The PDK used here is ASAP7 with modified .lib files: the timing, capacitance and power values were changed, while the .lef, .gds and wire RC files are unchanged. All results below are for the modified .lib, and differ from what the original PDK gives.

--- src/rtl/mnist_pkg.sv ---
// Shared constants for the MNIST result bridge: CPU control/status bit map,
// timestamp width, bridge state type and the status word packer.
package mnist_pkg;

    localparam int CTRL_ACK_BIT   = 0;
    localparam int CTRL_FLUSH_BIT = 1;

    localparam int STAT_VALID_BIT = 0;
    localparam int STAT_OVF_BIT   = 1;
    localparam int STAT_CNT_LSB   = 2;
    localparam int STAT_CNT_W     = 9;
    localparam int STAT_TS_LSB    = 16;

    localparam int TS_W = 16;

    typedef enum logic [0:0] {
        ST_IDLE = 1'b0,
        ST_SHOW = 1'b1
    } bridge_state_e;

    function automatic logic [31:0] pack_status(
        input logic                  valid,
        input logic                  ovf,
        input logic [STAT_CNT_W-1:0] cnt,
        input logic [TS_W-1:0]       ts
    );
        logic [31:0] s;
        s                               = 32'h0000_0000;
        s[STAT_VALID_BIT]               = valid;
        s[STAT_OVF_BIT]                 = ovf;
        s[STAT_CNT_LSB +: STAT_CNT_W]   = cnt;
        s[STAT_TS_LSB +: TS_W]          = ts;
        return s;
    endfunction

endpackage

--- src/rtl/mnist_sync_fifo.sv ---
// Synchronous FIFO storage for the result bridge. Exposes the head entry and
// the entry behind it so the bridge can register the next presented word.
module mnist_sync_fifo #(
    parameter int DEPTH = 16,
    parameter int WIDTH = 32
) (
    input  logic                     clk,
    input  logic                     rst_n,
    input  logic                     push,
    input  logic                     pop,
    input  logic                     flush,
    input  logic [WIDTH-1:0]         wr_data,
    output logic [WIDTH-1:0]         head_data,
    output logic [WIDTH-1:0]         next_data,
    output logic [$clog2(DEPTH):0]   count,
    output logic                     full,
    output logic                     empty
);

    localparam int AW = $clog2(DEPTH);
    localparam int CW = AW + 1;

    logic [WIDTH-1:0] mem_r [DEPTH];
    logic [AW-1:0]    wr_ptr_r;
    logic [AW-1:0]    rd_ptr_r;
    logic [CW-1:0]    count_r;

    // Pointer and occupancy bookkeeping; pointers wrap naturally at DEPTH.
    always_ff @(posedge clk) begin
        if (!rst_n) begin
            wr_ptr_r <= {AW{1'b0}};
            rd_ptr_r <= {AW{1'b0}};
            count_r  <= {CW{1'b0}};
        end else if (flush) begin
            wr_ptr_r <= {AW{1'b0}};
            rd_ptr_r <= {AW{1'b0}};
            count_r  <= {CW{1'b0}};
        end else begin
            wr_ptr_r <= push ? wr_ptr_r + AW'(1) : wr_ptr_r;
            rd_ptr_r <= pop  ? rd_ptr_r + AW'(1) : rd_ptr_r;
            count_r  <= count_r + CW'(push) - CW'(pop);
        end
    end

    // Entry storage; contents need no reset because count gates visibility.
    always_ff @(posedge clk) begin
        if (push && !flush) begin
            mem_r[wr_ptr_r] <= wr_data;
        end
    end

    assign head_data = mem_r[rd_ptr_r];
    assign next_data = mem_r[rd_ptr_r + AW'(1)];
    assign count     = count_r;
    assign full      = (count_r == CW'(DEPTH));
    assign empty     = (count_r == {CW{1'b0}});

endmodule

--- src/rtl/mnist_result_bridge.sv ---
// Buffers accelerator results and presents them to the CPU through PIO with a
// toggle-ack handshake. Optional per-entry timestamps: MNIST_RESULT_TIMESTAMP_EN.
module mnist_result_bridge
    import mnist_pkg::*;
#(
    parameter int DEPTH  = 16,
    parameter int DATA_W = 32
) (
    input  logic              sys_clk,
    input  logic              sys_rst_n,
    input  logic [DATA_W-1:0] result_in,
    input  logic              result_valid,
    input  logic [31:0]       cpu_ctrl,
    output logic [DATA_W-1:0] pio_result_data,
    output logic [31:0]       pio_result_status
);

    localparam int CW = $clog2(DEPTH) + 1;
`ifdef MNIST_RESULT_TIMESTAMP_EN
    localparam int EW = DATA_W + TS_W;
`else
    localparam int EW = DATA_W;
`endif

    bridge_state_e     state_r;
    bridge_state_e     state_next_s;
    logic              ack_prev_r;
    logic              ovf_r;
    logic              ovf_next_s;
    logic              ack_s;
    logic              flush_s;
    logic              push_s;
    logic              pop_s;
    logic [CW-1:0]     count_s;
    logic [CW-1:0]     count_next_s;
    logic              full_s;
    logic              empty_s;
    logic [EW-1:0]     wr_entry_s;
    logic [EW-1:0]     head_s;
    logic [EW-1:0]     head2_s;
    logic [EW-1:0]     show_entry_s;
    logic [TS_W-1:0]   show_ts_s;
    logic [DATA_W-1:0] data_r;
    logic [31:0]       status_r;

    assign ack_s   = cpu_ctrl[CTRL_ACK_BIT] ^ ack_prev_r;
    assign flush_s = cpu_ctrl[CTRL_FLUSH_BIT];

`ifdef MNIST_RESULT_TIMESTAMP_EN
    logic [TS_W-1:0] ts_cnt_r;

    // Free-running cycle counter stamped onto each accepted result.
    always_ff @(posedge sys_clk) begin
        if (!sys_rst_n) begin
            ts_cnt_r <= {TS_W{1'b0}};
        end else begin
            ts_cnt_r <= ts_cnt_r + TS_W'(1);
        end
    end

    assign wr_entry_s = {ts_cnt_r, result_in};
    assign show_ts_s  = show_entry_s[EW-1 -: TS_W];
`else
    assign wr_entry_s = result_in;
    assign show_ts_s  = {TS_W{1'b0}};
`endif

    mnist_sync_fifo #(
        .DEPTH (DEPTH),
        .WIDTH (EW)
    ) u_fifo (
        .clk       (sys_clk),
        .rst_n     (sys_rst_n),
        .push      (push_s),
        .pop       (pop_s),
        .flush     (flush_s),
        .wr_data   (wr_entry_s),
        .head_data (head_s),
        .next_data (head2_s),
        .count     (count_s),
        .full      (full_s),
        .empty     (empty_s)
    );

    // State register, ack edge tracker and sticky overflow.
    always_ff @(posedge sys_clk) begin
        if (!sys_rst_n) begin
            state_r    <= ST_IDLE;
            ack_prev_r <= cpu_ctrl[CTRL_ACK_BIT];
            ovf_r      <= 1'b0;
        end else begin
            state_r    <= state_next_s;
            ack_prev_r <= cpu_ctrl[CTRL_ACK_BIT];
            ovf_r      <= ovf_next_s;
        end
    end

    // Handshake decode, next state and the entry that will be presented next.
    always_comb begin
        pop_s        = 1'b0;
        push_s       = 1'b0;
        ovf_next_s   = ovf_r;
        count_next_s = count_s;
        state_next_s = state_r;
        show_entry_s = head_s;
        if (flush_s) begin
            ovf_next_s   = 1'b0;
            count_next_s = {CW{1'b0}};
            state_next_s = ST_IDLE;
        end else begin
            pop_s = (state_r == ST_SHOW) && ack_s;
            if (result_valid) begin
                if (!full_s || pop_s) begin
                    push_s = 1'b1;
                end else begin
                    ovf_next_s = 1'b1;
                end
            end else begin
                push_s = 1'b0;
            end
            count_next_s = count_s + CW'(push_s) - CW'(pop_s);
            case (state_r)
                ST_IDLE: state_next_s = push_s ? ST_SHOW : ST_IDLE;
                ST_SHOW: state_next_s = (count_next_s == {CW{1'b0}}) ? ST_IDLE : ST_SHOW;
                default: state_next_s = ST_IDLE;
            endcase
            // A word pushed into an empty (or just-drained) FIFO bypasses storage read.
            if (pop_s) begin
                if (count_s == CW'(1)) begin
                    show_entry_s = wr_entry_s;
                end else begin
                    show_entry_s = head2_s;
                end
            end else if (empty_s) begin
                show_entry_s = wr_entry_s;
            end else begin
                show_entry_s = head_s;
            end
        end
    end

    // Registered PIO outputs, loaded with the post-edge view of the FIFO.
    always_ff @(posedge sys_clk) begin
        if (!sys_rst_n) begin
            data_r   <= {DATA_W{1'b0}};
            status_r <= 32'h0000_0000;
        end else if (state_next_s == ST_SHOW) begin
            data_r   <= show_entry_s[DATA_W-1:0];
            status_r <= pack_status(1'b1, ovf_next_s, STAT_CNT_W'(count_next_s), show_ts_s);
        end else begin
            data_r   <= {DATA_W{1'b0}};
            status_r <= pack_status(1'b0, ovf_next_s, STAT_CNT_W'(count_next_s), {TS_W{1'b0}});
        end
    end

    assign pio_result_data   = data_r;
    assign pio_result_status = status_r;

endmodule

--- config.mk ---
export PLATFORM = asap7
export DESIGN_NAME = mnist_result_bridge
export DESIGN_NICKNAME = d
export VERILOG_FILES = /design/src/rtl/mnist_pkg.sv /design/src/rtl/mnist_sync_fifo.sv /design/src/rtl/mnist_result_bridge.sv
export SDC_FILE = /design/constraint.sdc
export NUM_CORES = 1
export LEC_CHECK = 0
export ABC_AREA = 1
export BUFFER_PORTS_ARGS = -buffer_cell BUFx2_ASAP7_75t_R
export CAP_MARGIN = 25
export CORE_MARGIN = 2
export CORE_UTILIZATION = 45
export CORNER = TC
export CTS_CLUSTER_SIZE = 8
export DETAILED_ROUTE_END_ITERATION = 8
export PLACE_DENSITY = 0.64
export SLEW_MARGIN = 5
export SYNTH_ARGS = -nofsm -noshare
export SYNTH_HDL_FRONTEND = slang
export SYNTH_SLANG_ARGS = --single-unit
export TC_NLDM_LIB_FILES = /design/modified/asap7sc7p5t_AO_RVT_TT_nldm_211120.lib /design/modified/asap7sc7p5t_INVBUF_RVT_TT_nldm_220122.lib /design/modified/asap7sc7p5t_OA_RVT_TT_nldm_211120.lib /design/modified/asap7sc7p5t_SIMPLE_RVT_TT_nldm_211120.lib /design/modified/asap7sc7p5t_SEQ_RVT_TT_nldm_220123.lib
--- constraint.sdc ---
# times in ps, capacitances in fF
create_clock -name sys_clk -period 406 [get_ports sys_clk]
set_input_delay 60.9 -clock sys_clk [delete_from_list [all_inputs] [get_ports sys_clk]]
set_output_delay 60.9 -clock sys_clk [all_outputs]
set_load 5 [all_outputs]
--- asap7_excerpts/config.mk ---
# Excerpt of asap7/config.mk
# The design's config.mk overrides what is set with ?=.
export DONT_USE_CELLS          = *x1p*_ASAP7* *xp*_ASAP7*
export DONT_USE_CELLS          += SDF* ICG*
export IO_PLACER_H             ?= M4
export IO_PLACER_V             ?= M5
export MIN_ROUTING_LAYER       ?= M2
export MIN_CLK_ROUTING_LAYER   ?= M4
export MAX_ROUTING_LAYER       ?= M7
--- asap7_excerpts/tech.lef ---
# Excerpt of asap7/lef/asap7_tech_1x_201209.lef
LAYER M1
  TYPE ROUTING ;
  DIRECTION VERTICAL ;
  PITCH 0.036 ;
  WIDTH 0.018 ;
END M1
LAYER M2
  TYPE ROUTING ;
  DIRECTION HORIZONTAL ;
  WIDTH 0.018 ;
  PITCH 0.045 0.036 ;
END M2
LAYER M3
  TYPE ROUTING ;
  DIRECTION VERTICAL ;
  PITCH 0.036 ;
  WIDTH 0.018 ;
END M3
LAYER M4
  TYPE ROUTING ;
  DIRECTION HORIZONTAL ;
  PITCH 0.048 ;
  WIDTH 0.024 ;
END M4
LAYER M5
  TYPE ROUTING ;
  DIRECTION VERTICAL ;
  PITCH 0.048 ;
  WIDTH 0.024 ;
END M5
LAYER M6
  TYPE ROUTING ;
  DIRECTION HORIZONTAL ;
  PITCH 0.064 ;
  WIDTH 0.032 ;
END M6
LAYER M7
  TYPE ROUTING ;
  DIRECTION VERTICAL ;
  PITCH 0.064 ;
  WIDTH 0.032 ;
  TYPE ROUTING ;
  DIRECTION VERTICAL ;
END M7
# Excerpt of asap7/lef/asap7sc7p5t_28_R_1x_220121a.lef
SITE asap7sc7p5t
  CLASS CORE ;
  SIZE 0.054 BY 0.270 ;
END asap7sc7p5t
--- asap7_excerpts/setRC.tcl ---
# Excerpt of asap7/setRC.tcl
# Resistance in kohm and capacitance in fF, per um of wire. Final timing uses extracted values instead.
set_layer_rc -layer M2 -resistance 4.62311E-02 -capacitance 1.84542E-01
set_layer_rc -layer M3 -resistance 3.63251E-02 -capacitance 1.53955E-01
set_layer_rc -layer M4 -resistance 2.03083E-02 -capacitance 1.89434E-01
set_layer_rc -layer M5 -resistance 1.93005E-02 -capacitance 1.71593E-01
set_layer_rc -layer M6 -resistance 1.18619E-02 -capacitance 1.76146E-01
set_layer_rc -layer M7 -resistance 1.25311E-02 -capacitance 1.47030E-01
set_wire_rc -signal -resistance 3.23151E-02 -capacitance 1.73323E-01
set_wire_rc -clock -resistance 5.13971E-02 -capacitance 1.44549E-01
--- asap7_excerpts/modified/cells.lib ---
/* Modified .lib (not the original ASAP7 values) */
/* Excerpt of the modified library that the flow read. Cells: for some kinds of gate, the type with
   the most instances after synthesis of run 1. It also covers part of the worst setup path after
   layout of run 1. Delay tables are given for some arcs of that path, cut to the rows and columns
   near its slews and loads. Of an arc's conditions, only those that set its delay on the path are
   kept. The other tables are samples, cut to their first index points. All files have the units and
   conditions of the first. Other cells, attributes and tables are omitted. */
/* /design/modified/asap7sc7p5t_AO_RVT_TT_nldm_211120.lib (modified) */
library (asap7sc7p5t_AO_RVT_TT_nldm_211120) {
  delay_model : table_lookup;
  capacitive_load_unit (1,ff);
  leakage_power_unit : "1pW";
  time_unit : "1ps";
  voltage_unit : "1V";
  nom_voltage : 0.7;
  lu_table_template (delay_template_7x7_x1) {
    variable_1 : input_net_transition;
    variable_2 : total_output_net_capacitance;
  }
  power_lut_template (power_template_7x7_x1) {
    variable_1 : input_transition_time;
    variable_2 : total_output_net_capacitance;
  }
  cell (AO21x1_ASAP7_75t_R) {
    area : 0.08748;
    pin (Y) {
      direction : output;
      function : "(A1 * A2) + (B)";
      timing () {
        related_pin : "B";
        timing_sense : positive_unate;
        timing_type : combinational;
        when : "(!A1 * A2)";
        cell_fall (delay_template_7x7_x1) {
          index_1 ("5, 10, 20");
          index_2 ("1.44, 2.88, 5.76");
          values ( \
            "15.7484, 19.2244, 25.6079", \
            "16.5725, 20.0464, 26.4337", \
            "18.2481, 21.7277, 28.1198" \
          );
        }
      }
    }
    pin (A1) {
      direction : input;
      capacitance : 0.711712;
    }
    pin (A2) {
      direction : input;
      capacitance : 0.729626;
    }
    pin (B) {
      direction : input;
      capacitance : 0.730543;
    }
  }
  cell (AOI21x1_ASAP7_75t_R) {
    area : 0.11664;
    leakage_power () {
      value : 119.341;
    }
    pin (Y) {
      direction : output;
      function : "(!A1 * !B) + (!A2 * !B)";
      internal_power () {
        related_pin : "B";
        when : "(!A1 * !A2)";
        rise_power (power_template_7x7_x1) {
          index_1 ("5, 10");
          index_2 ("0.36, 0.72");
          values ( \
            "0.256194, 0.26018", \
            "0.250391, 0.255349" \
          );
        }
      }
    }
    pin (A1) {
      direction : input;
      capacitance : 1.42403;
    }
    pin (A2) {
      direction : input;
      capacitance : 1.23301;
    }
    pin (B) {
      direction : input;
      capacitance : 1.45199;
    }
  }
}
/* /design/modified/asap7sc7p5t_INVBUF_RVT_TT_nldm_220122.lib (modified) */
library (asap7sc7p5t_INVBUF_RVT_TT_nldm_211120) {
  lu_table_template (delay_template_7x7_x1) {
    variable_1 : input_net_transition;
    variable_2 : total_output_net_capacitance;
  }
  cell (BUFx2_ASAP7_75t_R) {
    area : 0.0729;
    leakage_power () {
      value : 115.962;
    }
    pin (Y) {
      direction : output;
      function : "A";
    }
    pin (A) {
      direction : input;
      capacitance : 0.699905;
    }
  }
  cell (BUFx3_ASAP7_75t_R) {
    area : 0.08748;
    pin (Y) {
      direction : output;
      function : "A";
      timing () {
        related_pin : "A";
        timing_sense : positive_unate;
        timing_type : combinational;
        cell_rise (delay_template_7x7_x1) {
          index_1 ("40, 80, 160");
          index_2 ("11.52, 23.04, 46.08");
          values ( \
            "30.171, 41.684, 64.4814", \
            "35.597, 47.1315, 69.9812", \
            "42.965, 54.4598, 77.3902" \
          );
        }
      }
    }
    pin (A) {
      direction : input;
      capacitance : 0.824763;
    }
  }
  cell (INVx1_ASAP7_75t_R) {
    area : 0.04374;
    leakage_power () {
      value : 26.091;
    }
    pin (Y) {
      direction : output;
      function : "!A";
      timing () {
        related_pin : "A";
        timing_sense : negative_unate;
        timing_type : combinational;
        cell_fall (delay_template_7x7_x1) {
          index_1 ("40, 80");
          index_2 ("1.44, 2.88");
          values ( \
            "11.2282, 15.4874", \
            "14.9423, 20.9139" \
          );
        }
      }
    }
    pin (A) {
      direction : input;
      capacitance : 0.886497;
    }
  }
}
/* /design/modified/asap7sc7p5t_OA_RVT_TT_nldm_211120.lib (modified) */
library (asap7sc7p5t_OA_RVT_TT_nldm_211120) {
  lu_table_template (delay_template_7x7_x1) {
    variable_1 : input_net_transition;
    variable_2 : total_output_net_capacitance;
  }
  cell (OA21x2_ASAP7_75t_R) {
    area : 0.10206;
    leakage_power () {
      value : 151.149;
    }
    pin (Y) {
      direction : output;
      function : "(A1 * B) + (A2 * B)";
    }
    pin (A1) {
      direction : input;
      capacitance : 0.671168;
    }
    pin (A2) {
      direction : input;
      capacitance : 0.707718;
    }
    pin (B) {
      direction : input;
      capacitance : 0.692911;
    }
  }
  cell (OAI21x1_ASAP7_75t_R) {
    area : 0.11664;
    pin (Y) {
      direction : output;
      function : "(!A1 * !A2) + (!B)";
      timing () {
        related_pin : "B";
        timing_sense : negative_unate;
        timing_type : combinational;
        when : "(!A1 * A2)";
        cell_fall (delay_template_7x7_x1) {
          index_1 ("5, 10, 20");
          index_2 ("0.72, 1.44, 2.88");
          values ( \
            "7.89834, 9.9791, 13.9889", \
            "9.42279, 11.4072, 15.4577", \
            "11.9213, 14.406, 18.5981" \
          );
        }
      }
    }
    pin (A1) {
      direction : input;
      capacitance : 1.346;
    }
    pin (A2) {
      direction : input;
      capacitance : 1.15252;
    }
    pin (B) {
      direction : input;
      capacitance : 1.51333;
    }
  }
}
/* /design/modified/asap7sc7p5t_SIMPLE_RVT_TT_nldm_211120.lib (modified) */
library (asap7sc7p5t_SIMPLE_RVT_TT_nldm_211120) {
  lu_table_template (delay_template_7x7_x1) {
    variable_1 : input_net_transition;
    variable_2 : total_output_net_capacitance;
  }
  power_lut_template (power_template_7x7_x1) {
    variable_1 : input_transition_time;
    variable_2 : total_output_net_capacitance;
  }
  cell (AND2x2_ASAP7_75t_R) {
    area : 0.08748;
    leakage_power () {
      value : 73.3951;
    }
    pin (Y) {
      direction : output;
      function : "(A * B)";
      timing () {
        related_pin : "A";
        timing_sense : positive_unate;
        timing_type : combinational;
        cell_rise (delay_template_7x7_x1) {
          index_1 ("5, 10, 20");
          index_2 ("1.44, 2.88, 5.76");
          values ( \
            "17.267, 20.451, 25.983", \
            "18.3433, 21.5178, 27.071", \
            "20.3947, 23.5637, 29.1027" \
          );
        }
      }
    }
    pin (A) {
      direction : input;
      capacitance : 0.526825;
    }
    pin (B) {
      direction : input;
      capacitance : 0.573691;
    }
  }
  cell (FAx1_ASAP7_75t_R) {
    area : 0.20412;
    leakage_power () {
      value : 137.923;
    }
    pin (CON) {
      direction : output;
      function : "(!A * !B) + (!A * !CI) + (!B * !CI)";
      timing () {
        related_pin : "B";
        timing_sense : negative_unate;
        timing_type : combinational;
        when : "(A * !CI)";
        cell_fall (delay_template_7x7_x1) {
          index_1 ("10, 20, 40, 80");
          index_2 ("0.72, 1.44, 2.88");
          values ( \
            "18.4179, 23.0325, 31.9591", \
            "21.9048, 26.5111, 35.5214", \
            "27.9727, 33.2254, 42.4066", \
            "36.4122, 43.4629, 55.32" \
          );
        }
      }
    }
    pin (SN) {
      direction : output;
      function : "(A * B * !CI) + (A * !B * CI) + (!A * B * CI) + (!A * !B * !CI)";
    }
    pin (A) {
      direction : input;
      capacitance : 2.55774;
    }
    pin (B) {
      direction : input;
      capacitance : 2.79539;
    }
    pin (CI) {
      direction : input;
      capacitance : 2.09224;
    }
  }
  cell (NAND2x1_ASAP7_75t_R) {
    area : 0.08748;
    leakage_power () {
      value : 51.0919;
    }
    pin (Y) {
      direction : output;
      function : "(!A) + (!B)";
    }
    pin (A) {
      direction : input;
      capacitance : 1.28724;
    }
    pin (B) {
      direction : input;
      capacitance : 1.28743;
    }
  }
  cell (NAND2x2_ASAP7_75t_R) {
    area : 0.1458;
    pin (Y) {
      direction : output;
      function : "(!A) + (!B)";
      timing () {
        related_pin : "A";
        timing_sense : negative_unate;
        timing_type : combinational;
        cell_rise (delay_template_7x7_x1) {
          index_1 ("40, 80");
          index_2 ("2.88, 5.76, 11.52");
          values ( \
            "27.8117, 35.2947, 48.0907", \
            "38.1494, 48.2309, 64.149" \
          );
        }
      }
    }
    pin (A) {
      direction : input;
      capacitance : 2.49866;
    }
    pin (B) {
      direction : input;
      capacitance : 2.65138;
    }
  }
  cell (NOR2x1_ASAP7_75t_R) {
    area : 0.08748;
    leakage_power () {
      value : 70.574;
    }
    pin (Y) {
      direction : output;
      function : "(!A * !B)";
      timing () {
        related_pin : "B";
        timing_sense : negative_unate;
        timing_type : combinational;
        cell_rise (delay_template_7x7_x1) {
          index_1 ("5, 10, 20, 40, 80");
          index_2 ("0.72, 1.44, 2.88, 5.76");
          values ( \
            "5.34295, 7.25589, 10.964, 18.2294", \
            "6.31374, 8.27411, 11.9421, 19.2451", \
            "7.98064, 10.2864, 14.055, 21.3829", \
            "10.1891, 13.269, 18.1094, 25.6407", \
            "12.9352, 17.1327, 23.5955, 33.7147" \
          );
        }
      }
      internal_power () {
        related_pin : "B";
        rise_power (power_template_7x7_x1) {
          index_1 ("5, 10, 20");
          index_2 ("0.72, 1.44, 2.88");
          values ( \
            "0.248608, 0.253481, 0.256982", \
            "0.240727, 0.248224, 0.250303", \
            "0.235315, 0.23931, 0.243748" \
          );
        }
      }
    }
    pin (A) {
      direction : input;
      capacitance : 1.48201;
    }
    pin (B) {
      direction : input;
      capacitance : 1.50543;
    }
  }
  cell (OR3x1_ASAP7_75t_R) {
    area : 0.08748;
    leakage_power () {
      value : 96.8108;
    }
    pin (Y) {
      direction : output;
      function : "(A) + (B) + (C)";
      timing () {
        related_pin : "A";
        timing_sense : positive_unate;
        timing_type : combinational;
        cell_rise (delay_template_7x7_x1) {
          index_1 ("5, 10, 20");
          index_2 ("0.72, 1.44");
          values ( \
            "8.7811, 10.8009", \
            "9.88706, 11.903", \
            "11.7846, 13.8054" \
          );
        }
      }
    }
    pin (A) {
      direction : input;
      capacitance : 0.839943;
    }
    pin (B) {
      direction : input;
      capacitance : 0.785348;
    }
    pin (C) {
      direction : input;
      capacitance : 0.785754;
    }
  }
  cell (TIELOx1_ASAP7_75t_R) {
    area : 0.04374;
    leakage_power () {
      value : 0.827795;
    }
    pin (L) {
      direction : output;
      function : "0";
    }
  }
  cell (XOR2x2_ASAP7_75t_R) {
    area : 0.16038;
    leakage_power () {
      value : 119.647;
    }
    pin (Y) {
      direction : output;
      function : "(A * !B) + (!A * B)";
      timing () {
        related_pin : "A";
        timing_sense : positive_unate;
        timing_type : combinational;
        when : "!B";
        cell_rise (delay_template_7x7_x1) {
          index_1 ("5, 10");
          index_2 ("1.44, 2.88");
          values ( \
            "21.9495, 25.672", \
            "23.0989, 26.8189" \
          );
        }
      }
    }
    pin (A) {
      direction : input;
      capacitance : 1.17867;
    }
    pin (B) {
      direction : input;
      capacitance : 1.2442;
    }
  }
}
/* /design/modified/asap7sc7p5t_SEQ_RVT_TT_nldm_220123.lib (modified) */
library (asap7sc7p5t_SEQ_RVT_TT_nldm_220123) {
  lu_table_template (delay_template_7x7) {
    variable_1 : input_net_transition;
    variable_2 : total_output_net_capacitance;
  }
  power_lut_template (passive_power_template_7x1) {
    variable_1 : input_transition_time;
  }
  cell (DFFHQNx1_ASAP7_75t_R) {
    area : 0.2916;
    leakage_power () {
      value : 167.708;
    }
    pin (QN) {
      direction : output;
      function : "IQN";
      timing () {
        related_pin : "CLK";
        timing_sense : non_unate;
        timing_type : rising_edge;
        cell_fall (delay_template_7x7) {
          index_1 ("5, 10, 20");
          index_2 ("5.76, 11.52, 23.04");
          values ( \
            "48.5324, 62.5619, 88.5054", \
            "49.7147, 63.7407, 89.6961", \
            "51.9412, 65.9721, 91.9231" \
          );
        }
      }
    }
    pin (CLK) {
      direction : input;
      capacitance : 0.617157;
      internal_power () {
        when : "(!D * !QN)";
        fall_power (passive_power_template_7x1) {
          index_1 ("5, 10");
          values ( \
            "0.579575, 0.576109" \
          );
        }
      }
    }
    pin (D) {
      direction : input;
      capacitance : 0.726469;
    }
    ff (IQN,IQNN) {
      clocked_on : "CLK";
      next_state : "!D";
    }
  }
}
# results with the modified .lib
; Use of the excerpt's cells after synthesis of run 1
[synth_cell_usage]
columns = cell, count, area_um2
row1 = AOI21x1, 1087, 126.788
row2 = INVx1, 609, 26.638
row3 = AO21x1, 576, 50.388
row4 = DFFHQNx1, 569, 165.920
row5 = NOR2x1, 315, 27.556
row6 = BUFx2, 306, 22.307
row7 = NAND2x1, 75, 6.561
row8 = OA21x2, 60, 6.124
row9 = OR3x1, 55, 4.811
row10 = BUFx3, 51, 4.461
row11 = OAI21x1, 41, 4.782
row12 = AND2x2, 30, 2.624
row13 = XOR2x2, 4, 0.642
row14 = FAx1, 2, 0.408
row15 = NAND2x2, 2, 0.292
row16 = TIELOx1, 1, 0.044
row17 = other types (17), 456, 63.875
row18 = all cells, 4239, 514.222

; Worst setup path after layout of run 1, arc by arc
; With extracted wires. A load is pins plus wire; the timer also models wire resistance, so a delay can differ from the table's value at that load.
[layout_path_start]
path_type = register to register
launch_clk_at_ps = 82.6
[layout_arcs]
columns = cell, pins, edge_in_out, input_wire_delay_ps, input_transition_ps, fanout, load_fF, cell_delay_ps, t_out_ps
row1 = DFFHQNx1, CLK -> QN, rise -> fall, 0.0, 8.2, 4, 6.71, 51.4, 134.0
row2 = NAND2x2, A -> Y, fall -> rise, 0.4, 41.6, 3, 4.50, 32.3, 166.7
row3 = NOR3x1, B -> Y, rise -> fall, 0.5, 36.5, 3, 2.93, 18.6, 185.9
row4 = AO21x2, A1 -> Y, fall -> fall, 0.3, 22.2, 5, 7.77, 27.7, 213.9
row5 = NOR2x1, B -> Y, fall -> rise, 0.4, 22.4, 3, 5.44, 20.9, 235.2
row6 = FAx1, B -> CON, rise -> fall, 0.4, 35.0, 2, 2.11, 35.8, 271.4
row7 = FAx1, CON -> SN, fall -> rise, 0.0, 44.4, 1, 1.04, 26.8, 298.2
row8 = INVx1, A -> Y, rise -> fall, 0.1, 46.6, 2, 2.22, 14.2, 312.5
row9 = NOR2x1, B -> Y, fall -> rise, 0.2, 16.6, 1, 1.71, 10.2, 322.9
row10 = OAI21x1, B -> Y, rise -> fall, 0.2, 14.6, 1, 0.84, 10.9, 334.0
row11 = AO21x1, B -> Y, fall -> fall, 0.1, 13.2, 1, 1.56, 17.3, 351.4
row12 = NOR2x1, B -> Y, fall -> rise, 0.1, 10.3, 1, 1.44, 8.3, 359.7
row13 = AO31x2, A3 -> Y, rise -> rise, 0.2, 11.7, 5, 13.88, 29.6, 389.5
row14 = BUFx3, A -> Y, rise -> rise, 4.7, 49.2, 7, 23.65, 38.0, 432.2
row15 = NOR2x2, B -> Y, rise -> fall, 8.0, 65.5, 1, 0.82, 10.6, 450.7
[layout_capture]
arrival_ps = 450.8
required_ps = 478.0
path_slack_ps = 27.2

# results with the modified .lib
==> run_results.csv, run 1 <==
group,metric,value,unit
status,outcome,"complete, no violations",
setup_path,timing.critical_path.arrival,451,ps
timing,timing.fmax,2.64,GHz
timing,finalHoldViolations,0,
route,post_drt_wl_per_cell,3.14,um
route,antenna_violating_nets_post_route,0,
timing,timing_worst_slew_pin_value,306,ps
route,dr.first_iter.drc_count,650,
global_routing,grt_start_max_net_pins,160,
logic_synthesis,synthesis.area,514,um2
floorplan,die_y_extent,37.8,um
global_routing,wire_length_of_the_first_global_routing_pass,20300,um
floorplan,core_area,1130,um2
logic_synthesis,avgSynthCellArea,0.121,um2
global_routing,grt_overflow,0,
route,m4_length,1450,um
route,detail_route.wirelength,14100,um
floorplan,design.die.area,1430,um2
floorplan,std_cell_rows,124,
clock_network,post_cts_resized,0,
clock_network,cts_made_buffers,81,
final_layout,antenna-diode-count,0,
setup_path,timing.rr.start,"u_fifo.count[0]",
power,vdd_ir_drop_max,4880,uV
setup_path,end_of_the_worst_register_to_register_path,"pio_result_data[18]",
final_layout,fillerInstances,5839,
setup_path,reg2regPathDepth,13,
setup_path,worst_setup_path_start_kind,"flip-flop",
route,detail_route.first_pass.iterations,4,
logic_synthesis,netlist-cell-type-count,33,
setup_path,reg2reg_setup_slack,27,ps
clock_network,htree_levels,3,
place,dp.cells,4339,
timing,maxSlewHeadroom,4.28,%
timing,final.min_clock_period,379,ps
place,dp_hpwl,7940,um
clock_network,clkSinkCount,569,
final_layout,mostFrequentLayoutCell,"AOI21x1",
power,power-per-cell-area,10100,nW/um2
logic_synthesis,yosys_warnings,1,
timing,hold_ws,9.69,ps
clock_network,insertion_delay,84,ps
floorplan,initial_core_util,45.5,%
final_layout,syn_to_layout_area_delta,4.13,%
logic_synthesis,synth_sequential_area_ratio,32.3,%
setup_path,worst-path-max-fanout,7,
final_layout,layout.cells.most_common_list,"AOI21x1 (1087), INVx1 (604), AO21x1 (576), DFFHQNx1 (565), NOR2x1 (315)",
power,power_leakage,421,nW
route,m2_length,5180,um
hold_path,min_to,"u_fifo.mem_r[11][1]",
timing,rsz0062_at_grt,"false",
floorplan,die_x,37.8,um
route,post_drt_via_cell_ratio,8.45,
global_routing,number_of_global_route_vias_before_repair,32300,
route,drc_errors,0,
final_layout,finalNetCount,4216,
clock_network,tritoncts,"done",
place,gp_routability_congestion,0.568,
clock_network,cts_buffer_depth,3,
timing,setup_viol,0,
hold_path,worst_min_delay_path_category,"in2reg",
final_layout,finalNonFillerCells,4480,
global_routing,groute.usage.overall,11.5,%
place,io_buffers,75,
hold_path,hold_sp,"result_in[1]",
timing,skew,11.5,ps
timing,final_setup_tns,0,ps
hold_path,worst_hold_path.num_cells,3,
route,wl_m3,7110,um
final_layout,final_layout_size_suffix_gt1_share,12.5,%
logic_synthesis,syn-instance-count,4239,
route,via_count,37900,
setup_path,worst-endpoint-required,478,ps
setup_path,timing.critical_path.to_type,"flip-flop",
run,max_cap_viol_count,0,
timing,min_period_over_period,93.3,%
clock_network,clk_pin_slew_worst_paths,8,ps
setup_path,timing.setup.critical_path_class,"reg2reg",
clock_network,ctsRootBufferMaster,"BUFx8",
logic_synthesis,flops_latches_synth,569,
floorplan,io_pins,131,
timing,finalMaxSlewViolations,0,
## critical path, cell delays in order (launching register included)
cell and delay (ps):
DFFHQNx1 51, NAND2x2 32, NOR3x1 19, AO21x2 28, NOR2x1 21, FAx1 63
INVx1 14, NOR2x1 10, OAI21x1 11, AO21x1 17, NOR2x1 8, AO31x2 30
BUFx3 38, NOR2x2 11
## metrics by stage
stage | util [%] | cell area (um2) | worst slack, ps | power (mW)
2_1_floorplan | - | 515 | 73.5 | 2.63
3_3_place_gp | 44.6 | 504 | 26.2 | 2.70
3_5_place_dp | 44.6 | 504 | 25.1 | 2.70
4_1_cts | 47.3 | 535 | 26.0 | 5.41
5_1_grt | 47.4 | 535 | 15.7 | 5.51
6_report | 47.4 | 535 | 27.2 | 5.41
## logic make-up after synthesis
group                      share of synthesized area (%)
buffers and inverters                               12.8
and+or+nand+nor                                     10.3
AOI/OAI and AO/OA                                   44.3
xor gates and xnor gates                           0.218
other                                            0.00851
adders and majority gates                         0.0794
DFF                                                 32.3
## where the power goes
part / internal, mW / switching (mW)
logic: 0.279 / 0.522
registers: 1.83 / 0.0552
clock network: 1.79 / 0.931
total: 3.90 / 1.51
## layout make-up
class | instances | area (um2) | share of cell area [%]
inverters | 612 | 26.9 | 5.03
flip-flops and latches | 569 | 166 | 31.0
multi-input cells | 2639 | 282 | 52.7
clock inverters | 3 | 0.787 | 0.147
tie cells | 25 | 1.09 | 0.204
well taps | 311 | 9.07 | 1.69
repair buffers | 219 | 22.0 | 4.11
clock buffers | 102 | 27.2 | 5.08
## per-layer routing
| metal | track usage (%) | vias up | part of all wire (%) |
|---|---|---|---|
| M2 | 26.4 | 21200 | 37 |
| M1 | - | 13900 | - |
| M3 | 24.7 | 2456 | 50 |
| M5 | 1.82 | 4 | 2.3 |
| M4 | 2.39 | 282 | 10 |
| M7 | 0.108 | - | 0.11 |
| M6 | 0 | 2 | 0 |
## cell usage after synthesis (all sizes together)
| master | n | area share, % |
|---|---|---|
| AND3 | 7 | 0.12 |
| OAI21 | 41 | 0.93 |
| OA21 | 60 | 1.2 |
| XNOR2 | 3 | 0.094 |
| TIELO | 1 | 0.0085 |
| AOI21 | 1087 | 25 |
| AND2 | 42 | 0.85 |
| AOI22 | 33 | 0.94 |
| INV | 612 | 5.2 |
| AO21 | 578 | 9.8 |
| OA211 | 3 | 0.068 |
| AO211 | 2 | 0.091 |
| AO31 | 1 | 0.045 |
| AND5 | 1 | 0.023 |
| DFFHQN | 569 | 32 |
| AO22 | 256 | 6.5 |
| BUF | 418 | 7.6 |
| XOR2 | 4 | 0.12 |
| NOR2 | 349 | 6.3 |
| OR3 | 56 | 0.96 |
| NAND2 | 77 | 1.3 |
| FA | 2 | 0.079 |
| OR2 | 30 | 0.51 |
| NOR3 | 7 | 0.22 |
## repair_timing
item / in CTS / in global routing
setup buffers: 0 / 0
endpoints found under the hold margin: 127 / 0
hold buffers: 35 / 0
## worst max path at each step
| stage | end | start | cells after the start | slack, ps |
|---|---|---|---|---|
| floorplan | pio_result_data[0] | u_fifo.count[1] | 14 | 74 |
| global placement | pio_result_data[17] | cpu_ctrl[0] | 15 | 26 |
| detailed placement | pio_result_data[17] | cpu_ctrl[0] | 15 | 25 |
| CTS | pio_result_data[15] | u_fifo.count[0] | 13 | 26 |
| global route | pio_result_data[17] | u_fifo.count[0] | 13 | 16 |
| finish | pio_result_data[18] | u_fifo.count[0] | 13 | 27 |
## sequential cells by signal (all words and copies together) (netlist names), named ones only
name,flops
pio_result_data,32
u_fifo.mem_r,512
u_fifo.wr_ptr_r,4
pio_result_status,6
u_fifo.rd_ptr_r,4
u_fifo.count,5
ovf_r,1
ack_prev_r,1
(Power assumes the default switching activity.)
==> run 2, diff against run 1 <==
--- a/config.mk
+++ b/config.mk
@@ -14,6 +14,7 @@
 export CTS_CLUSTER_SIZE = 8
 export DETAILED_ROUTE_END_ITERATION = 8
 export PLACE_DENSITY = 0.64
+export REMOVE_ABC_BUFFERS = 1
 export SLEW_MARGIN = 5
 export SYNTH_ARGS = -nofsm -noshare
 export SYNTH_HDL_FRONTEND = slang
==> constraint.sdc (replaced) <==
# times in ps, capacitances in fF
create_clock -name sys_clk -period 350 [get_ports sys_clk]
set_input_delay 52.5 -clock sys_clk [delete_from_list [all_inputs] [get_ports sys_clk]]
set_output_delay 52.5 -clock sys_clk [all_outputs]
set_load 5 [all_outputs]
# results with the modified .lib
==> run 2 against run 1 <==
  * Die area stayed put
  * Via count is 2.3% higher
  * Worst hold slack worse by 3.9 ps
  * Cell count is 2.0% higher
  * Non-clock buffer count is 96 higher
  * Global-route usage is 0.083 points higher
  * Power is 15% higher
  * Largest cell class unchanged
==> run_results.csv, run 2 (synthesis results as in run 1) <==
group,metric,value,unit
status,outcome,"complete, no violations",
power,power-per-cell-area,11400,nW/um2
setup_path,worst-endpoint-required,423,ps
hold_path,worst_min_delay_path_category,"in2reg",
timing,rsz0062_at_grt,"false",
setup_path,worst_setup_path_start_kind,"flip-flop",
final_layout,final_layout_size_suffix_gt1_share,14.3,%
final_layout,syn_to_layout_area_delta,5.88,%
global_routing,grt_start_max_net_pins,68,
run,max_cap_viol_count,0,
setup_path,cp-startpoint,"u_fifo.count[3]",
place,gp_routability_congestion,0.565,
final_layout,largest-register,"u_fifo.mem_r",
timing,final_setup_slack_of_the_worst_path,12.3,ps
clock_network,clkSinkCount,569,
clock_network,ctsRootBufferMaster,"BUFx8",
route,antenna_violating_nets_post_route,0,
setup_path,critPathCapture,"pio_result_data[18]",
clock_network,cts_buffer_depth,3,
clock_network,insertion_delay,84,ps
timing,finalHoldViolations,0,
power,post-layout-total-power,6.22,mW
final_layout,antenna-diode-count,0,
final_layout,largest_register_ffs,512,
final_layout,finalNetCount,4312,
power,power_leakage,436,nW
global_routing,groute.usage.overall,11.6,%
global_routing,grt_overflow,0,
place,dp_worst_slack,4.44,ps
setup_path,worst-path-max-fanout,5,
place,dp_hpwl,8440,um
floorplan,design.die.area,1430,um2
power,vdd_ir_drop_max,5710,uV
global_routing,number_of_global_route_vias_before_repair,33200,
timing,timing.fmax,2.96,GHz
timing,hold_ws,5.81,ps
timing,timing_worst_slew_pin_value,234,ps
timing,min_period_over_period,96.5,%
floorplan,std_cell_rows,124,
final_layout,mostFrequentLayoutCell,"AOI21x1",
floorplan,initial_core_util,45.5,%
floorplan,io_pins,131,
setup_path,end_of_the_worst_register_to_register_path,"pio_result_data[18]",
setup_path,timing.setup.critical_path_class,"reg2reg",
clock_network,clk_pin_slew_worst_paths,9,ps
timing,skew,10.7,ps
global_routing,wire_length_of_the_first_global_routing_pass,20500,um
setup_path,timing.critical_path.to_type,"flip-flop",
clock_network,cts_made_buffers,81,
setup_path,reg2reg_setup_slack,12,ps
setup_path,timing.critical_path.arrival,411,ps
timing,finalMaxSlewViolations,0,
route,detail_route.first_pass.iterations,5,
timing,setup_viol,0,
timing,maxSlewHeadroom,26.9,%
setup_path,timing.rr.start,"u_fifo.count[3]",
clock_network,tritoncts,"done",
floorplan,die_x,37.8,um
route,drc_errors,0,
route,detail_route.wirelength,14200,um
setup_path,reg2regPathDepth,14,
route,post_drt_wl_per_cell,3.11,um
timing,final.min_clock_period,338,ps
route,via_count,38700,
clock_network,cts_post_setup_buffers_inserted,0,
floorplan,die_y_extent,37.8,um
route,dr.first_iter.drc_count,614,
route,post_drt_via_cell_ratio,8.48,
floorplan,core_area,1130,um2
place,io_buffers,75,
final_layout,layout.cells.most_common_list,"AOI21x1 (1087), INVx1 (604), AO21x1 (576), DFFHQNx1 (564), NOR2x1 (315)",
clock_network,htree_levels,3,
## run 2: cell count changes in the layout (fill, tap and decap cells not counted)
cell          change
BUFx10            +4
BUFx16f           -2
BUFx2            +27
BUFx24            -2
BUFx3            +26
BUFx6f           +31
CKINVDCx6p67      +1
DFFHQNx1          -1
DFFHQNx2          +1
INVx11            +3
## run 2: timing repair
item / 4_1_cts / 5_1_grt
setup endpoints to repair: 0 / 14
hold buffers: 71 / 0
endpoints found under the hold margin: 140 / 0
gates resized for setup: 0 / 1
## run 2: per-stage QoR
step / instance area, um2 / instances / utilization [%] / TNS [ps]
2_1_floorplan: 476 / 3845 / - / -236094
3_3_place_gp: 512 / 4399 / 45.3 / 0
3_5_place_dp: 512 / 4399 / 45.3 / 0
4_1_cts: 544 / 4567 / 48.2 / 0
5_1_grt: 544 / 4568 / 48.2 / 0
6_report: 544 / 4568 / 48.2 / 0
## run 2: report_power, final
group,switching (mW),internal (mW)
combinational,0.606,0.339
clock,1.10,1.99
sequential,0.0635,2.12
## run 2: worst min path at each step
| stage | start | endpoint | slack (ps) | cells after the start |
|---|---|---|---|---|
| 2_1_floorplan | u_fifo.mem_r[10][0] | u_fifo.mem_r[10][0] | 42 | 3 |
| 3_3_place_gp | u_fifo.mem_r[6][21] | u_fifo.mem_r[6][21] | 42 | 3 |
| 3_5_place_dp | u_fifo.mem_r[10][8] | u_fifo.mem_r[10][8] | 43 | 3 |
| 4_1_cts | result_in[10] | u_fifo.mem_r[15][10] | 0.09 | 3 |
| 5_1_grt | result_in[16] | u_fifo.mem_r[15][16] | 1 | 3 |
| 6_report | result_in[16] | u_fifo.mem_r[15][16] | 6 | 3 |
## run 2: final cells by class
| type | instances | area [um2] |
|---|---|---|
| timing repair buffer | 315 | 31.7 |
| fill | 5865 | 585 |
| sequential | 569 | 166 |
| inverter | 612 | 26.9 |
| multi-input combinational | 2639 | 282 |
| clock buffer | 90 | 25.6 |
| clock inverter | 7 | 1.71 |
| tie | 25 | 1.09 |
| tap | 311 | 9.07 |
## run 2: worst max-delay path, cell delays in order, from the launching register on
cell	delay, ps
DFFHQNx2	51
NAND2x2	24
NOR3x1	15
AO21x2	21
NOR2x1	14
FAx1	58
INVx1	14
NOR2x1	10
OAI21x1	11
AO21x1	18
NOR2x1	8
AO31x2	23
BUFx6f	20
BUFx6f	19
NOR2x2	8
## run 2: routing by layer
metal	vias to the layer above	global-route usage [%]	wire length (um)
M1	14100	-	-
M2	21600	27.4	5260
M3	2756	23.9	6910
M4	288	2.84	1760
M5	0	1.81	277
M6	0	0	0
M7	-	0	0
==> run 3, diff against run 2 <==
--- a/config.mk
+++ b/config.mk
@@ -5,7 +5,6 @@
 export SDC_FILE = /design/constraint.sdc
 export NUM_CORES = 1
 export LEC_CHECK = 0
-export ABC_AREA = 1
 export BUFFER_PORTS_ARGS = -buffer_cell BUFx2_ASAP7_75t_R
 export CAP_MARGIN = 25
 export CORE_MARGIN = 2
# results with the modified .lib
==> run 3 against run 2 <==
  * Highest routed layer is now M6
  * Largest power group unchanged
  * Setup slack lost 41 ps
  * Clock power barely moved
  * Non-clock buffer count shrank 13
  * The flow now finishes with violations (setup timing)
  * Critical endpoint is now pio_result_data[5]
  * Clock skew increased by 0.46 ps
  * Via count is 8.1% lower
==> run_results.csv, run 3 <==
group,metric,value,unit
place,gp_routability_congestion,0.573,
setup_path,reg2regPathDepth,13,
logic_synthesis,yosys_warnings,1,
final_layout,final_core_utilization,49.1,%
setup_path,timing.rr.start,"ack_prev_r",
global_routing,grt_start_max_net_pins,127,
clock_network,cts_buffer_depth,3,
power,power_leakage,419,nW
logic_synthesis,synth_area_leader_cell,"DFFHQNx1",
clock_network,cts_made_buffers,81,
setup_path,worst_setup_path_start_kind,"flip-flop",
timing,maxSlewHeadroom,37.5,%
floorplan,die_y_extent,36.1,um
setup_path,worst-path-max-fanout,16,
global_routing,grt_overflow,0,
logic_synthesis,yosys-top-cells-area,"DFFHQNx1 (36%), AO21x1 (15%), AND2x2 (8.1%)",
floorplan,core_area,1020,um2
logic_synthesis,netlist-cell-type-count,40,
setup_path,worst-endpoint-required,421,ps
power,power-per-cell-area,11900,nW/um2
final_layout,syn_to_layout_area_delta,7.86,%
timing,final.min_clock_period,378,ps
timing,skew,11.2,ps
global_routing,wire_length_of_the_first_global_routing_pass,18700,um
floorplan,io_pins,131,
hold_path,worst_min_delay_path_category,"in2reg",
global_routing,number_of_global_route_vias_before_repair,30500,
clock_network,tritoncts,"done",
route,detail_route.first_pass.iterations,5,
hold_path,min_to,"u_fifo.mem_r[12][2]",
clock_network,clk_pin_slew_worst_paths,8,ps
floorplan,std_cell_rows,118,
route,via_count,35600,
run,max_cap_viol_count,0,
final_layout,finalNetCount,3878,
logic_synthesis,syn-instance-count,3802,
route,detail_route.wirelength,12900,um
route,dr.first_iter.drc_count,900,
final_layout,largest_register_ffs,512,
timing,min_period_over_period,108,%
logic_synthesis,synthesis.area,465,um2
place,dp_hpwl,7660,um
setup_path,reg2reg_setup_slack,-28,ps
hold_path,worst_hold_path.num_cells,2,
logic_synthesis,flops_latches_synth,569,
setup_path,timing.setup.critical_path_class,"reg2reg",
global_routing,groute.usage.overall,11.4,%
logic_synthesis,top_flip_flop_cell_by_instance_count_after_synthesis,"DFFHQNx1",
final_layout,layout.cells.most_common_list,"AO21x1 (783), DFFHQNx1 (566), AND2x2 (432), NOR2x1 (409), AND3x1 (178)",
floorplan,design.die.area,1310,um2
status,violations_in_the_final_reports,"setup timing",
timing,final_setup_slack_of_the_worst_path,-28.4,ps
status,outcome,"finished, violations left",
timing,setup_viol,32,
setup_path,end_of_the_worst_register_to_register_path,"pio_result_data[5]",
logic_synthesis,ys_async_sr_fraction,0,%
timing,finalHoldViolations,0,
final_layout,mostFrequentLayoutCell,"AO21x1",
clock_network,ctsRootBufferMaster,"BUFx8",
timing,rsz0062_at_grt,"true",
clock_network,htree_levels,3,
logic_synthesis,synth_sequential_area_ratio,35.7,%
power,vdd_ir_drop_max,7220,uV
final_layout,final_layout_size_suffix_gt1_share,30.0,%
logic_synthesis,yosys.area.top_type_share,35.7,%
clock_network,clkSinkCount,569,
hold_path,hold_sp,"result_in[2]",
timing,finalMaxSlewViolations,0,
route,antenna_violating_nets_post_route,0,
clock_network,insertion_delay,84,ps
timing,timing_worst_slew_pin_value,200,ps
logic_synthesis,synth.cells.most_frequent,"AO21x1 (783), DFFHQNx1 (569), AND2x2 (433), NOR2x1 (409), BUFx2 (333)",
logic_synthesis,synthMostInstantiatedCell,"AO21x1",
route,drc_errors,0,
setup_path,timing.critical_path.to_type,"flip-flop",
route,post_drt_via_cell_ratio,8.65,
floorplan,die_x,36.1,um
logic_synthesis,avgSynthCellArea,0.122,um2
route,post_drt_wl_per_cell,3.14,um
setup_path,timing.critical_path.arrival,450,ps
floorplan,initial_core_util,45.5,%
final_layout,antenna-diode-count,0,
timing,hold_ws,5.00,ps
timing,timing.fmax,2.64,GHz
place,io_buffers,75,
final_layout,largest-register,"u_fifo.mem_r",
-- run 3: layer usage --
layer,routed length [um],GRT usage [%],vias up
M5,280,1.81,2
M2,4810,26.9,19700
M7,0,0,-
M4,1470,2.35,249
M6,1,0,0
M3,6350,23.9,2540
M1,-,-,13100
-- run 3: where the power goes --
part | internal (mW) | total, mW | switching (mW)
combinational | 0.350 | 0.679 | 0.329
sequential | 2.10 | 2.20 | 0.0962
clock | 2.05 | 3.11 | 1.06
-- run 3: worst max-delay path by stage --
stage                start                  end  slack, ps
2_1_floorplan    flip-flop  pio_result_data[10]      -1348
3_3_place_gp   cpu_ctrl[0]  pio_result_data[23]        -52
3_5_place_dp   cpu_ctrl[0]  pio_result_data[17]        -53
4_1_cts         ack_prev_r   pio_result_data[5]        -29
5_1_grt         ack_prev_r   pio_result_data[5]        -39
6_report        ack_prev_r   pio_result_data[5]        -28
-- run 3: cell families after synthesis --
group | share of synthesized area, %
fa+ha+maj | 0.0878
xor+xnor | 0.627
simple gates | 25.5
buf+inv | 8.47
compound gates | 29.6
flops | 35.7
other cells | 0.00941
-- run 3: final cells by class --
type | instances | area (um2)
inverter | 140 | 6.21
tie | 25 | 1.09
tap | 296 | 8.63
timing repair buffer | 302 | 32.5
multi-input combinational | 2690 | 260
fill | 5335 | 520
clock buffer | 93 | 26.5
clock inverter | 3 | 0.787
sequential | 569 | 166
-- run 3: worst max-delay path, cell delays in order, from the launching register on --
cell	delay, ps
DFFHQNx1	41
XNOR2x1	26
AND2x2	22
XNOR2x2	37
AND2x4	18
FAx1	31
BUFx3	22
INVx1	5
OA21x2	22
XNOR2x2	27
OR4x1	28
OA31x2	32
BUFx6f	21
OA21x2	26
-- run 3: timing repair --
| item | CTS | global route |
|---|---|---|
| resized for setup | 3 | 3 |
| cloned | 1 | 0 |
| setup buffers | 2 | 3 |
| hold endpoints to repair | 12 | 0 |
| hold buffers | 10 | 0 |
| pin swaps | 4 | 0 |
| setup endpoints to repair | 33 | 34 |
-- run 3: through the flow --
| stage | cells | instance area, um2 | TNS, ps | power, mW | setup slack (ps) |
|---|---|---|---|---|---|
| global placement | 4006 | 473 | -1830 | 2.90 | -52.3 |
| finish | 4118 | 501 | -747 | 5.99 | -28.4 |
| global route | 4118 | 501 | -1077 | 6.10 | -39.2 |
| detailed placement | 4006 | 473 | -2127 | 2.90 | -52.9 |
| floorplan | 3424 | 433 | -131247 | 2.75 | -1348 |
| CTS | 4115 | 501 | -823 | 5.99 | -29.2 |
